## config.mk

```make
export PLATFORM = asap7
export DESIGN_NAME = uart_parity_tx_flat
export DESIGN_NICKNAME = d
export VERILOG_FILES = /design/src/rtl/uart_pkg.sv /design/src/rtl/uart_parity_tx_if.sv /design/src/rtl/uart_parity_tx_parity_gen.sv /design/src/rtl/uart_parity_tx.sv /design/src/flat_wrapper.sv
export SDC_FILE = /design/constraint.sdc
export NUM_CORES = 1
export LEC_CHECK = 0
export BUFFER_PORTS_ARGS = -buffer_cell BUFx2_ASAP7_75t_R
export CAP_MARGIN = 20
export CELL_PAD_IN_SITES_DETAIL_PLACEMENT = 0
export CELL_PAD_IN_SITES_GLOBAL_PLACEMENT = 1
export CORE_ASPECT_RATIO = 1.25
export CORE_MARGIN = 0.5
export CORE_UTILIZATION = 26
export CORNER = BC
export CTS_BUF_LIST = BUFx16f_ASAP7_75t_R
export DETAILED_ROUTE_END_ITERATION = 16
export GPL_TIMING_DRIVEN = 0
export HOLD_SLACK_MARGIN = 6.0
export PLACE_DENSITY_LB_ADDON = 0.15
export SLEW_MARGIN = 10
export SYNTH_ARGS = -nofsm -noshare
export SYNTH_HDL_FRONTEND = slang
export SYNTH_SLANG_ARGS = --single-unit
```

## constraint.sdc

```tcl
# times in ps, capacitances in fF
create_clock -name clk -period 330 [get_ports clk]
set_clock_uncertainty 5 [all_clocks]
set_input_delay 66 -clock clk [delete_from_list [all_inputs] [get_ports clk]]
set_output_delay 66 -clock clk [all_outputs]
set_load 3 [all_outputs]
```

## src/rtl/uart_pkg.sv

```systemverilog
// Shared UART definitions: FSM state encoding and frame geometry.
// Used by both the parity transmitter and the parity checker.
package uart_pkg;

    typedef enum logic [2:0] {
        IDLE   = 3'd0,
        START  = 3'd1,
        DATA   = 3'd2,
        PARITY = 3'd3,
        STOP   = 3'd4
    } state_t;

    localparam int FRAME_BITS = 11;
    localparam int DATA_BITS  = 8;

endpackage

```

## src/rtl/uart_parity_tx_if.sv

```systemverilog
// Byte-level valid/ready handshake into the UART transmitter.
// The master drives data/valid; the slave returns ready, which is high only when idle.
interface uart_parity_tx_if;
    import uart_pkg::*;

    logic [DATA_BITS-1:0] tx_data;
    logic                 tx_valid;
    logic                 tx_ready;

    modport master (output tx_data, output tx_valid, input tx_ready);
    modport slave  (input tx_data, input tx_valid, output tx_ready);
endinterface

```

## src/rtl/uart_parity_tx_parity_gen.sv

```systemverilog
// Combinational parity bit for one data byte; zero latency, no flow control.
// The checker side instantiates the same module so both ends agree on polarity.
module parity_gen
    import uart_pkg::*;
#(
    parameter int PARITY_ODD = 0
) (
    input  logic [DATA_BITS-1:0] data_i,
    output logic                 parity_o
);
    assign parity_o = (^data_i) ^ (PARITY_ODD != 0);
endmodule

```

## src/rtl/uart_parity_tx.sv

```systemverilog
// UART frame serializer (start, 8 data LSB-first, parity, stop); line goes low 1 cycle after accept.
// Ready only in IDLE: requests during a frame are ignored, nothing is queued.
module uart_parity_tx
    import uart_pkg::*;
#(
    parameter int CLKS_PER_BIT = 16,
    parameter int PARITY_ODD   = 0
) (
    input  logic                 clk,
    input  logic                 rst,
    uart_parity_tx_if.slave      tx,
    output logic                 tx_serial,
    output logic                 tx_busy,
    output logic [DATA_BITS:0]   tx_frame,
    output logic                 tx_done
);
    localparam int BW = $clog2(CLKS_PER_BIT);
    localparam logic [BW-1:0] BAUD_LAST = BW'(CLKS_PER_BIT - 1);
    localparam logic [BW-1:0] BAUD_PRE  = BW'(CLKS_PER_BIT - 2);

    state_t               state_q;
    logic [BW-1:0]        baud_q;
    logic [2:0]           bit_q;
    logic [DATA_BITS-1:0] shift_q;
    logic [DATA_BITS:0]   frame_q;
    logic                 serial_q;
    logic                 ready_q;
    logic                 done_q;
    logic                 parity_d;
    logic                 bit_end;

    parity_gen #(.PARITY_ODD(PARITY_ODD)) u_parity (
        .data_i   (tx.tx_data),
        .parity_o (parity_d)
    );

    assign bit_end = (baud_q == BAUD_LAST);

    always_ff @(posedge clk) begin
        if (rst) begin
            state_q  <= IDLE;
            baud_q   <= '0;
            bit_q    <= '0;
            shift_q  <= '0;
            frame_q  <= '0;
            serial_q <= 1'b1;
            ready_q  <= 1'b1;
            done_q   <= 1'b0;
        end else begin
            done_q <= 1'b0;
            unique case (state_q)
                IDLE: begin
                    serial_q <= 1'b1;
                    if (tx.tx_valid && ready_q) begin
                        shift_q  <= tx.tx_data;
                        frame_q  <= {parity_d, tx.tx_data};
                        baud_q   <= '0;
                        bit_q    <= '0;
                        serial_q <= 1'b0;
                        ready_q  <= 1'b0;
                        state_q  <= START;
                    end
                end
                START: begin
                    if (bit_end) begin
                        baud_q   <= '0;
                        serial_q <= shift_q[0];
                        state_q  <= DATA;
                    end else begin
                        baud_q <= baud_q + 1'b1;
                    end
                end
                DATA: begin
                    if (bit_end) begin
                        baud_q <= '0;
                        if (bit_q == 3'd7) begin
                            serial_q <= frame_q[DATA_BITS];
                            state_q  <= PARITY;
                        end else begin
                            bit_q    <= bit_q + 3'd1;
                            shift_q  <= shift_q >> 1;
                            serial_q <= shift_q[1];
                        end
                    end else begin
                        baud_q <= baud_q + 1'b1;
                    end
                end
                PARITY: begin
                    if (bit_end) begin
                        baud_q   <= '0;
                        serial_q <= 1'b1;
                        state_q  <= STOP;
                    end else begin
                        baud_q <= baud_q + 1'b1;
                    end
                end
                STOP: begin
                    if (bit_end) begin
                        baud_q  <= '0;
                        ready_q <= 1'b1;
                        state_q <= IDLE;
                    end else begin
                        baud_q <= baud_q + 1'b1;
                        // Registered pulse: armed one cycle early so it lands on the last stop cycle.
                        if (baud_q == BAUD_PRE) done_q <= 1'b1;
                    end
                end
                default: state_q <= IDLE;
            endcase
        end
    end

    assign tx.tx_ready = ready_q;
    assign tx_busy     = ~ready_q;
    assign tx_serial   = serial_q;
    assign tx_frame    = frame_q;
    assign tx_done     = done_q;
endmodule

```

## src/flat_wrapper.sv

```systemverilog
// flat-port wrapper written by rule: the top's interface ports become plain ports
module uart_parity_tx_flat import uart_pkg::*;
#(
    parameter int CLKS_PER_BIT = 16,
    parameter int PARITY_ODD   = 0
)
  (clk, rst, tx_serial, tx_busy, tx_frame, tx_done, tx_tx_data, tx_tx_valid, tx_tx_ready);
  uart_parity_tx_if tx_i ();
  input  logic clk;
  input  logic rst;
  output logic tx_serial;
  output logic tx_busy;
  output logic [DATA_BITS:0] tx_frame;
  output logic tx_done;
  input wire logic [$bits(tx_i.tx_data)-1:0] tx_tx_data;
  input wire logic [$bits(tx_i.tx_valid)-1:0] tx_tx_valid;
  output wire logic [$bits(tx_i.tx_ready)-1:0] tx_tx_ready;
  assign tx_i.tx_data = tx_tx_data;
  assign tx_i.tx_valid = tx_tx_valid;
  assign tx_tx_ready = tx_i.tx_ready;
  uart_parity_tx #(.CLKS_PER_BIT(CLKS_PER_BIT), .PARITY_ODD(PARITY_ODD)) u_core (.clk(clk), .rst(rst), .tx(tx_i), .tx_serial(tx_serial), .tx_busy(tx_busy), .tx_frame(tx_frame), .tx_done(tx_done));
endmodule
```

# ---- After elaboration in Yosys (flattened, before gate mapping)
# Cells that the tools add are included.
dict set report word_totals {
  ff_bits 30
  inputBits 11
  out_inout_bits 13
  word_cells 68
}
dict set report classes {
  n_addsub 2
  n_eq_ne 14
  muxes 27
  bitwise_logic 2
  reduce_logical 15
}
# operator count
set ops {}
lappend ops {{3-bit two-way mux} 9}
lappend ops {{8-bit two-way mux} 3}
lappend ops {{8-bit one-hot mux with 2 select lines} 1}
lappend ops {{3-bit one-hot mux with 5 select lines} 1}
lappend ops {{2-bit by 1-bit != test with 1-bit output (second input constant)} 6}
lappend ops {{4-bit equality test (second input constant)} 2}
lappend ops {{4-bit two-way mux} 2}
lappend ops {{4-bit one-hot mux with 2 select lines} 1}
lappend ops {{4-bit AND reduction} 2}
lappend ops {{8-bit parity} 1}
lappend ops {{1-bit two-way mux} 7}
lappend ops {{3-bit by 2-bit equality test with 1-bit output (second input constant)} 2}
lappend ops {{3-bit equality test (second input constant)} 2}
lappend ops {{3-bit one-hot mux with 2 select lines} 1}
lappend ops {{6-bit AND reduction} 1}
lappend ops {{2-bit nonzero test} 3}
lappend ops {{4-bit by 1-bit adder with 4-bit output (second input constant)} 1}
lappend ops {{1-bit one-hot mux with 4 select lines} 1}
lappend ops {{2-bit AND reduction} 2}
lappend ops {{4-bit nonzero test} 1}
lappend ops {{4-bit OR reduction} 1}
lappend ops {{3-bit by 1-bit adder with 3-bit output (second input constant)} 1}
lappend ops {{3-bit by 1-bit equality test with 1-bit output (second input constant)} 1}
lappend ops {{3-bit zero test} 1}
lappend ops {{6 further kinds} 7}

# ---- Longest topological paths before layout
# Gate-level depths: netlist of run 1.
dict set report logic_depth {
  ltp_word 4
  mapped_depth 8
  ltp_nobuf 4
}

# ---- Cells and area by module
# A second synthesis of run 1 with hierarchy kept.
dict set report hier_totals {
  cells_unflattened 194
  hier_area_um2 25.938
}
# mod instances cells_per_inst area_per_inst_um2 seq_area_each_um2
set by_module_without_submodules {}
lappend by_module_without_submodules {uart_parity_tx 1 187 24.757 8.748}
lappend by_module_without_submodules {parity_gen 1 7 1.181 0.000}

# ---- Worst setup path after synthesis of run 1
# No wires, ideal clock.
dict set report synth_timing {
  path_type {reg-to-reg}
  startpoint {register u_core.baud_q[2]}
  endpoint {register u_core.shift_q[0]}
  setup_time_ps 15.1
  t_arrival_ps 181.4
  required_ps 309.9
  setup_slack_ps 128.5
  stages_incl_launch_ff 8
  period_less_slack_ps 201.5
  cell_sequence {DFFHQNx1 OR4x1 BUFx6f OR4x1 BUFx6f BUFx6f AOI221x1 OA21x2}
}
dict set report synth_via {
  elab_chain_len 3
}
# item line_no
set synth_rtl {}
lappend synth_rtl {{from (decl)} uart_parity_tx.sv:22} ;# logic [BW-1:0] baud_q;
lappend synth_rtl {{from (signal assigned)} uart_parity_tx.sv:70} ;# baud_q <= baud_q + 1'b1;
lappend synth_rtl {{from (signal assigned)} uart_parity_tx.sv:85} ;# baud_q <= baud_q + 1'b1;
lappend synth_rtl {{from (signal assigned)} uart_parity_tx.sv:94} ;# baud_q <= baud_q + 1'b1;
lappend synth_rtl {{4-bit equality test} uart_parity_tx.sv:37} ;# assign bit_end = (baud_q == BAUD_LAST);
lappend synth_rtl {{2-bit by 1-bit != test with 1-bit output (no source line)} n/a}
lappend synth_rtl {{4-bit AND reduction (no source line)} n/a}
lappend synth_rtl {{to (signal assigned)} uart_parity_tx.sv:55} ;# shift_q <= tx.tx_data;
lappend synth_rtl {{to (signal assigned)} uart_parity_tx.sv:81} ;# shift_q <= shift_q >> 1;
lappend synth_rtl {{to (decl)} uart_parity_tx.sv:24} ;# logic [DATA_BITS-1:0] shift_q;
# No other way between the ends.
# A chain may end at the register's enable or synchronous reset.

# ---- Worst setup path in the final report of run 1
# Same ends and word-level chain as after synthesis.

==> impl_metrics.tcl, run 1 <==
set metrics [dict create \
    status "completed" \
    drt-wirelength-per-cell_um 1.74 \
    path_class "flop to flop" \
    num_vias 1759 \
    fin_nets 232 \
    start_util 0.269 \
    post_drt_via_cell_ratio 5.88 \
    hold_buffers 0 \
    regArea_um2 8.75 \
    drive_above_1_share 0.394 \
    first_iter_violations 22 \
    r2r_start "u_core.baud_q[2]" \
    area_growth_pct 23.2 \
    wl_um 521 \
    post-cts-setup-buffers 0 \
    n_antenna_cell 0 \
    cpMostUsedCell "BUFx6f" \
    coreArea_um2 90.4 \
    num_io_pins 24 \
    fmax_mhz 4760 \
    fin_crit_sh 0.637 \
    switching_share 0.263 \
    synth_seq_area_share 0.360 \
    synth_area_um2 24.3 \
    slowest_stage "DFFHQNx1" \
    synth-seq-cells 30 \
    placed_area_um2 28.2 \
    port_buffers 23 \
    whs_endpoint "u_core.baud_q[3]" \
    fin_crit_ps 210 \
    first_pass_iters 2 \
    clkSinkCount 30 \
    die_area_um2 114 \
    internal_power_uw 352 \
    cts_tree "done" \
    setup_viol 0 \
    cap_violations 0 \
    final_common_cell "INVx1" \
    critical_path_required_ps 345 \
    r2r-end "u_core.shift_q[0]" \
    worst-path-max-fanout 10 \
    grt_overflow 0 \
    hold_start "u_core.baud_q[3]" \
    h-tree-depth 2 \
    regToRegSetupSlack_ps 120 \
    finalSetupTns_ps 0 \
    cts_resized 0 \
    cts_buffer_depth 2 \
    reg2reg_depth 7 \
    tightest_slew_ps 51.4 \
    cts_root_buf "BUFx16f" \
    crit_path_start_kind "flop" \
    wl_m4_um 18 \
    rsz0062_at_grt "false" \
    grt_max_degree 11 \
    stdcell_area_um2 29.9 \
    remaining_drc_errors 0 \
    power.leakage_nw 18.5 \
    wl_m2_um 243 \
    die_w_um 9.65 \
    most-common-layout-cells "INVx1 (37), BUFx2 (33), DFFHQNx1 (30)" \
    cts_inserted_buffers 5 \
    yosysTopAreaCell "DFFHQNx1" \
    p_seq_frac 0.349 \
    critPathArrivalTime_ps 226 \
    syn_area_per_cell_um2 0.127 \
    cpPeakStageDelay_ps 48 \
    ant_nets 0 \
    track_usage 0.0594 \
    yosys.cell_types.count 29 \
    syn_inst 191 \
    p_clk_frac 0.422 \
    std_cell_rows 39 \
    synthTopCellsByArea "DFFHQNx1 (36%), OA21x2 (7.6%), OA211x2 (6.7%)" \
    slew_headroom 0.840 \
    gp_congestion 0.526 \
    grt_pass1_wl_um 816 \
    dpl.hpwl_um 368 \
    final_max_slew_viol_count 0 \
    synth_top_area_frac 0.360 \
    holdPathStages 1 \
    synth_warnings 1 \
    multi_input_area_um2 12.6 \
    clk_pin_slew_ps 7 \
    wl_m3_um 247 \
    ir_drop_mv 4.00 \
    cp-end-kind "flop" \
    pwr-share-comb 0.229 \
    p_sw_uw 126 \
    fillers 470 \
    clock_latency_ps 31 \
    hold_viol_final 0 \
    p_per_area_mw_per_mm2 15900 \
    grt_pass1_vias 1659 \
    hold_class "flop to flop" \
    crit_chain "OR4x1 > BUFx6f > OR4x1 > BUFx6f > BUFx6f > AOI221x1 > OA21x2" \
    synthesis.nets 202 \
    die_h_um 11.8 \
]
metrics by stage:
step,std cells,setup WS [ps],util,hold WS (ps),power (mW)
finish,299,120,0.331,39.0,0.477
global route,299,114,0.331,41.6,0.491
CTS,299,121,0.331,39.4,0.482
detailed placement,292,112,0.312,38.4,0.280
global placement,292,111,0.312,39.0,0.280
floorplan,191,129,-,36.6,0.258
state kept, by name, summed over array words and instances (netlist names):
register / cells
u_core.state_q: 3
u_core.tx.tx_ready: 1
u_core.bit_q: 3
u_core.tx_done: 1
u_core.tx_serial: 1
u_core.baud_q: 4
u_core.tx_frame: 9
u_core.shift_q: 8
worst max-delay path: cells and delay by family (launching register included):
kind	cells	cell delay, ps
AOI/OAI and AO/OA	2	29
buffers and inverters	3	50
DFF	1	48
and+or+nand+nor	2	62
metal layers:
| layer | part of all wire | GRT usage | up-vias |
|---|---|---|---|
| M1 | - | - | 713 |
| M2 | 0.47 | 0.144 | 982 |
| M3 | 0.47 | 0.113 | 49 |
| M4 | 0.035 | 0.0159 | 15 |
| M5 | 0.021 | 0.0179 | 0 |
| M6 | 0 | 0 | 0 |
| M7 | 0 | 0 | - |
cell type report:
type / instances / share of cell area
Buffer: 15 / 0.0477
Sequential cell: 30 / 0.292
Clock buffer: 5 / 0.0536
Multi-Input combinational cell: 111 / 0.420
Tap cell: 78 / 0.0760
Inverter: 35 / 0.0511
Clock inverter: 2 / 0.00292
Timing Repair Buffer: 23 / 0.0560
cell usage after synthesis (all sizes together):
| master | instances |
|---|---|
| XOR2 | 2 |
| AOI22 | 1 |
| DFFHQN | 30 |
| AO22 | 1 |
| OR2 | 2 |
| AND3 | 10 |
| OR4 | 6 |
| NAND2 | 14 |
| AND2 | 1 |
| OA21 | 18 |
| AOI21 | 2 |
| OR3 | 4 |
| INV | 35 |
| XNOR2 | 7 |
| NOR2 | 4 |
| OR5 | 1 |
| AOI211 | 2 |
| BUF | 15 |
| AND5 | 2 |
| AO221 | 5 |
| OA211 | 14 |
| AND4 | 3 |
| OAI21 | 2 |
| AO21 | 4 |
| NOR3 | 2 |
| AOI221 | 4 |
power by group through the flow:
| stage | Combinational (mW) | Clock, mW | Sequential, mW |
|---|---|---|---|
| CTS | 0.111 | 0.204 | 0.167 |
| finish | 0.109 | 0.201 | 0.167 |
| global placement | 0.111 | 0 | 0.169 |
| floorplan | 0.0887 | 0 | 0.169 |
| detailed placement | 0.110 | 0 | 0.170 |
| global route | 0.116 | 0.209 | 0.167 |
worst max-delay path by stage:
stage	from	endpoint	slack, ps	cells past startpoint
finish	u_core.baud_q[2]	u_core.shift_q[0]	120	7
global route	u_core.baud_q[2]	u_core.shift_q[0]	114	7
CTS	u_core.baud_q[2]	u_core.shift_q[1]	121	7
detailed placement	tx_tx_valid	u_core.tx_frame[2]	112	6
global placement	tx_tx_valid	u_core.tx_frame[1]	111	6
floorplan	u_core.baud_q[2]	u_core.shift_q[0]	129	7
cells by family (layout without fill, tap and decap cells):
kind of cell / after synthesis / after routing / synth area share
XOR/XNOR: 9 / 9 / 0.0594
flip-flops: 30 / 30 / 0.360
AO/OA/AOI/OAI: 53 / 53 / 0.266
buffers and inverters: 50 / 80 / 0.122
AND/OR/NAND/NOR: 49 / 49 / 0.193
Note: power is estimated with default switching activity, not from simulation.
==> run 2: changes to the inputs <==
==> constraint.sdc (replaced) <==
# times in ps, capacitances in fF
create_clock -name clk -period 200 [get_ports clk]
set_clock_uncertainty 5 [all_clocks]
set_input_delay 40 -clock clk [delete_from_list [all_inputs] [get_ports clk]]
set_output_delay 40 -clock clk [all_outputs]
set_load 3 [all_outputs]
==> run 2 against run 1 <==
Against the previous run: die area did not move; clock power rose by 70%; maximum frequency rose by 9.6%; final area rose by 2.0%; core utilization rose by 0.66 points; sequential power rose by 65%; sequential share of layout area fell by 0.57 points; wire length rose by 1.9%; combinational power rose by 71%; global-route usage rose by 0.24 points; critical path type unchanged; highest routed layer unchanged.
==> impl_metrics.tcl, run 2 (synthesis gave the netlist of run 1 again) <==
set metrics [dict create \
    status "completed" \
    h-tree-depth 2 \
    most-common-layout-cells "INVx1 (35), BUFx2 (31), DFFHQNx1 (30)" \
    switching_share 0.270 \
    clkSinkCount 30 \
    r2r_start "u_core.state_q[1]" \
    drive_above_1_share 0.420 \
    start_util 0.269 \
    setup_viol 0 \
    grt_max_degree 11 \
    ant_nets 0 \
    p_seq_frac 0.343 \
    largest_register_ffs 9 \
    internal_power_uw 586 \
    fin_crit_ps 192 \
    p_per_area_mw_per_mm2 26300 \
    die_area_um2 114 \
    fmax_mhz 5210 \
    rsz0062_at_grt "false" \
    cts_root_buf "BUFx16f" \
    num_vias 1726 \
    fin_crit_sh 0.959 \
    fin_hold_ws_ps 15.5 \
    pwr-share-comb 0.231 \
    ir_drop_mv 5.71 \
    dp.cells 292 \
    die_w_um 9.65 \
    hold_start "rst" \
    p_sw_uw 216 \
    crit_path_start_kind "flop" \
    hold_buffers 0 \
    cts_inserted_buffers 5 \
    wl_um 531 \
    final_common_cell "INVx1" \
    tightest_slew_ps 43.0 \
    slew_headroom 0.866 \
    hold_class "input port to flop" \
    first_iter_violations 15 \
    instances_no_fill 304 \
    num_io_pins 24 \
    area_growth_pct 25.7 \
    coreArea_um2 90.4 \
    cp-startpoint "u_core.state_q[1]" \
    gp_congestion 0.523 \
    remaining_drc_errors 0 \
    final_max_slew_viol_count 0 \
    clock_latency_ps 31 \
    grt_pass1_wl_um 848 \
    grt_overflow 0 \
    grt_pass1_vias 1682 \
    path_class "flop to flop" \
    cp-end-kind "flop" \
    dpl.hpwl_um 369 \
    fin_nets 236 \
    cap_violations 0 \
    cts_tree "done" \
    power.leakage_nw 19.4 \
    clk_pin_slew_ps 8 \
    port_buffers 23 \
    critical_path_required_ps 215 \
    drt-wirelength-per-cell_um 1.75 \
    die_h_um 11.8 \
    post_drt_via_cell_ratio 5.68 \
    first_pass_iters 2 \
    n_antenna_cell 0 \
    worst-path-max-fanout 9 \
    hold_viol_final 0 \
    critPathArrivalTime_ps 207 \
    track_usage 0.0617 \
    p_clk_frac 0.426 \
    cts_buffer_depth 2 \
    std_cell_rows 39 \
]
## run 2: through the flow
step	power (mW)	setup TNS, ps	cell area (um^2)	util	setup WS [ps]
2_1_floorplan	0.425	0	24.4	-	1.23
5_1_grt	0.826	0	30.5	0.338	1.68
3_3_place_gp	0.463	-119	28.4	0.314	-10.7
6_report	0.802	0	30.5	0.338	8.21
4_1_cts	0.804	0	30.3	0.335	0.653
3_5_place_dp	0.462	-97.7	28.4	0.314	-8.47
## run 2: critical path: stages (launching register included)
cell,delay (ps)
DFFHQNx1,32
BUFx2,25
NAND2x1,30
XNOR2x2,39
XOR2x2,29
AND3x1,18
## run 2: worst paths after layout
| check | endpoint | slack, ps | cells after the start |
|---|---|---|---|
| min | u_core.state_q[2] | 16 | 2 |
| max | u_core.baud_q[0] | 8 | 5 |
| max reg2reg | u_core.baud_q[0] | 8 | 5 |
| min reg2reg | u_core.baud_q[3] | 39 | 1 |
## run 2: power groups by stage
stage	registers [mW]	logic, mW	clock network [mW]
3_5_place_dp	0.280	0.182	0
5_1_grt	0.276	0.196	0.354
6_report	0.275	0.186	0.342
4_1_cts	0.275	0.183	0.346
3_3_place_gp	0.280	0.183	0
2_1_floorplan	0.279	0.146	0
## run 2: cell type report
type / count / area, um^2
plain buffers: 14 / 1.43
well taps: 78 / 2.27
clock buffers: 5 / 1.60
multi-input cells: 111 / 12.6
inverters: 35 / 1.55
repair buffers: 28 / 2.13
flip-flops and latches: 30 / 8.75
clock inverters: 3 / 0.160
fillers: 463 / 59.9
## run 2: what timing repair did
action / in CTS / in global routing
endpoints found under the setup margin: 13 / 18
gates cloned: 0 / 1
setup buffers: 2 / 2
pin swaps: 0 / 3
resized for setup: 1 / 3
## run 2: routing by layer
layer / global-route usage / wire, um / vias to the layer above
M3: 0.127 / 270 / 57
M1: - / - / 722
M2: 0.136 / 224 / 928
M6: 0 / 0 / 0
M7: 0 / 0 / -
M5: 0.0190 / 14 / 0
M4: 0.0185 / 21 / 19
==> run 3: changes to the inputs <==
--- a/config.mk
+++ b/config.mk
@@ -7,7 +7,7 @@
 export LEC_CHECK = 0
 export BUFFER_PORTS_ARGS = -buffer_cell BUFx2_ASAP7_75t_R
 export CAP_MARGIN = 20
-export CELL_PAD_IN_SITES_DETAIL_PLACEMENT = 0
+export CELL_PAD_IN_SITES_DETAIL_PLACEMENT = 1
 export CELL_PAD_IN_SITES_GLOBAL_PLACEMENT = 1
 export CORE_ASPECT_RATIO = 1.25
 export CORE_MARGIN = 0.5
==> constraint.sdc (replaced) <==
# times in ps, capacitances in fF
create_clock -name clk -period 210 [get_ports clk]
set_clock_uncertainty 5 [all_clocks]
set_input_delay 42 -clock clk [delete_from_list [all_inputs] [get_ports clk]]
set_output_delay 42 -clock clk [all_outputs]
set_load 3 [all_outputs]
==> run 3 against run 2 <==
Against the previous run: sequential share of layout area down 0.26 points; final area grew 1.1%; final cell count up 0.33%; combinational power decreased by 4%; first-iteration DRC count increased to 3.5 times the previous value; die area stayed put; non-clock buffer count is 1 higher; wire length fell by 0.19%; critical path depth is 3 higher; flip-flop and latch count unchanged; register-to-register slack worse by 3 ps; via count increased by 1.9%.
==> impl_metrics.tcl, run 3 (synthesis gave the netlist of run 1 again) <==
set metrics [dict create \
    cts_buffer_depth 2 \
    wl_m3_um 260 \
    num_io_pins 24 \
    wl_m4_um 19 \
    slew_headroom 0.843 \
    ant_nets 0 \
    drt-wirelength-per-cell_um 1.74 \
    final_util 0.341 \
    wl_m2_um 237 \
    rsz0062_at_grt "false" \
    reg2reg_depth 8 \
    path_class "flop to flop" \
    pre_cts_slack_ps -0.920 \
    setup_viol 0 \
    regArea_um2 8.76 \
    fin_hold_ws_ps 18.3 \
    area_growth_pct 27.1 \
    cts_tree "done" \
    cpPeakStageDelay_ps 36 \
    dpl.hpwl_um 376 \
    coreArea_um2 90.4 \
    remaining_drc_errors 0 \
    crit_family "buffers and inverters" \
    die_h_um 11.8 \
    total_power_uw 812 \
    final_common_cell "INVx1" \
    critical_path_required_ps 226 \
    track_usage 0.0610 \
    r2r-end "u_core.shift_q[1]" \
    clock_latency_ps 32 \
    p_per_area_mw_per_mm2 26300 \
    most-common-layout-cells "INVx1 (35), BUFx2 (32), DFFHQNx1 (29)" \
    die_w_um 9.65 \
    first_iter_violations 52 \
    die_area_um2 114 \
    regToRegSetupSlack_ps 5 \
    grt_pass1_vias 1708 \
    cap_violations 0 \
    post_drt_via_cell_ratio 5.76 \
    ir_drop_mv 5.77 \
    drive_above_1_share 0.423 \
    fillers 537 \
    largest_register_ffs 9 \
    h-tree-depth 2 \
    clkSinkCount 30 \
    grt_pass1_wl_um 847 \
    grt_max_degree 11 \
    fin_ws_ps 5.26 \
    fin_crit_ps 205 \
    fin_crit_sh 0.975 \
    cts_inserted_buffers 5 \
    n_antenna_cell 0 \
    status "completed" \
    cp-end-kind "flop" \
    cp_num_buf_inv 4 \
    port_buffers 23 \
    crit_path_start_kind "flop" \
    instances_no_fill 305 \
    final_max_slew_viol_count 0 \
    crit_chain "BUFx6f > OR4x1 > BUFx6f > OR4x1 > BUFx6f > BUFx12f > AOI221x1 > OA21x2" \
    start_util 0.269 \
    first_pass_iters 3 \
    hold_viol_final 0 \
    tightest_slew_ps 50.1 \
    cp-startpoint "u_core.baud_q[0]" \
    slowest_stage "DFFHQNx1" \
    cpMostUsedCell "BUFx6f" \
    std_cell_rows 39 \
    hold_class "input port to flop" \
    multi_input_area_um2 12.6 \
    critPathArrivalTime_ps 221 \
    dp.cells 292 \
    num_vias 1758 \
    power.leakage_nw 19.9 \
    gp_congestion 0.526 \
    grt_overflow 0 \
    r2r_start "u_core.baud_q[0]" \
    clk_pin_slew_ps 8 \
    wl_um 530 \
    critical_path_depth 8 \
    worst-path-max-fanout 10 \
    fin_nets 237 \
    crit_end "u_core.shift_q[1]" \
    cts_root_buf "BUFx16f" \
    fmax_mhz 4880 \
]
==> run 3: changes by cell type in the layout (fill, tap and decap cells not counted), sizes merged <==
cell,previous run,this run
INV,38,37
BUF,47,49
==> run 3: through the flow <==
| stage | TNS, ps | area [um^2] |
|---|---|---|
| 2_1_floorplan | 0 | 24.3 |
| 6_report | 0 | 30.9 |
| 5_1_grt | 0 | 30.9 |
| 3_3_place_gp | -1.45 | 28.2 |
| 4_1_cts | 0 | 30.3 |
| 3_5_place_dp | -1.23 | 28.2 |
==> run 3: power breakdown <==
part	switching [mW]	total, mW	internal (mW)
clock	0.111	0.373	0.262
sequential	0.0120	0.261	0.249
combinational	0.0886	0.178	0.0892
==> run 3: layout make-up <==
class | count | share of cell area
Timing Repair Buffer | 28 | 0.0685
Buffer | 15 | 0.0505
Multi-Input combinational cell | 111 | 0.408
Inverter | 35 | 0.0496
Sequential cell | 30 | 0.284
Tap cell | 78 | 0.0737
Clock inverter | 2 | 0.00378
Clock buffer | 6 | 0.0624
==> run 3: worst min path at each step <==
stage	startpoint	endpoint	depth (start not counted)
floorplan	rst	u_core.state_q[2]	1
global placement	u_core.baud_q[3]	u_core.baud_q[3]	1
detailed placement	u_core.baud_q[3]	u_core.baud_q[3]	1
CTS	rst	u_core.state_q[2]	2
global route	rst	u_core.state_q[2]	2
finish	rst	u_core.state_q[2]	2
==> run 3: metal layers <==
metal | up-vias | track usage | share of wire
M4 | 18 | 0.0185 | 0.036
M1 | 724 | - | -
M5 | 0 | 0.0172 | 0.023
M7 | - | 0 | 0
M3 | 50 | 0.118 | 0.49
M6 | 0 | 0 | 0
M2 | 966 | 0.144 | 0.45
==> run 3: what timing repair did <==
item	in CTS	in global routing
setup buffers	0	5
gates resized for setup	0	3
endpoints found under the setup margin	0	6
hold buffers	0	0
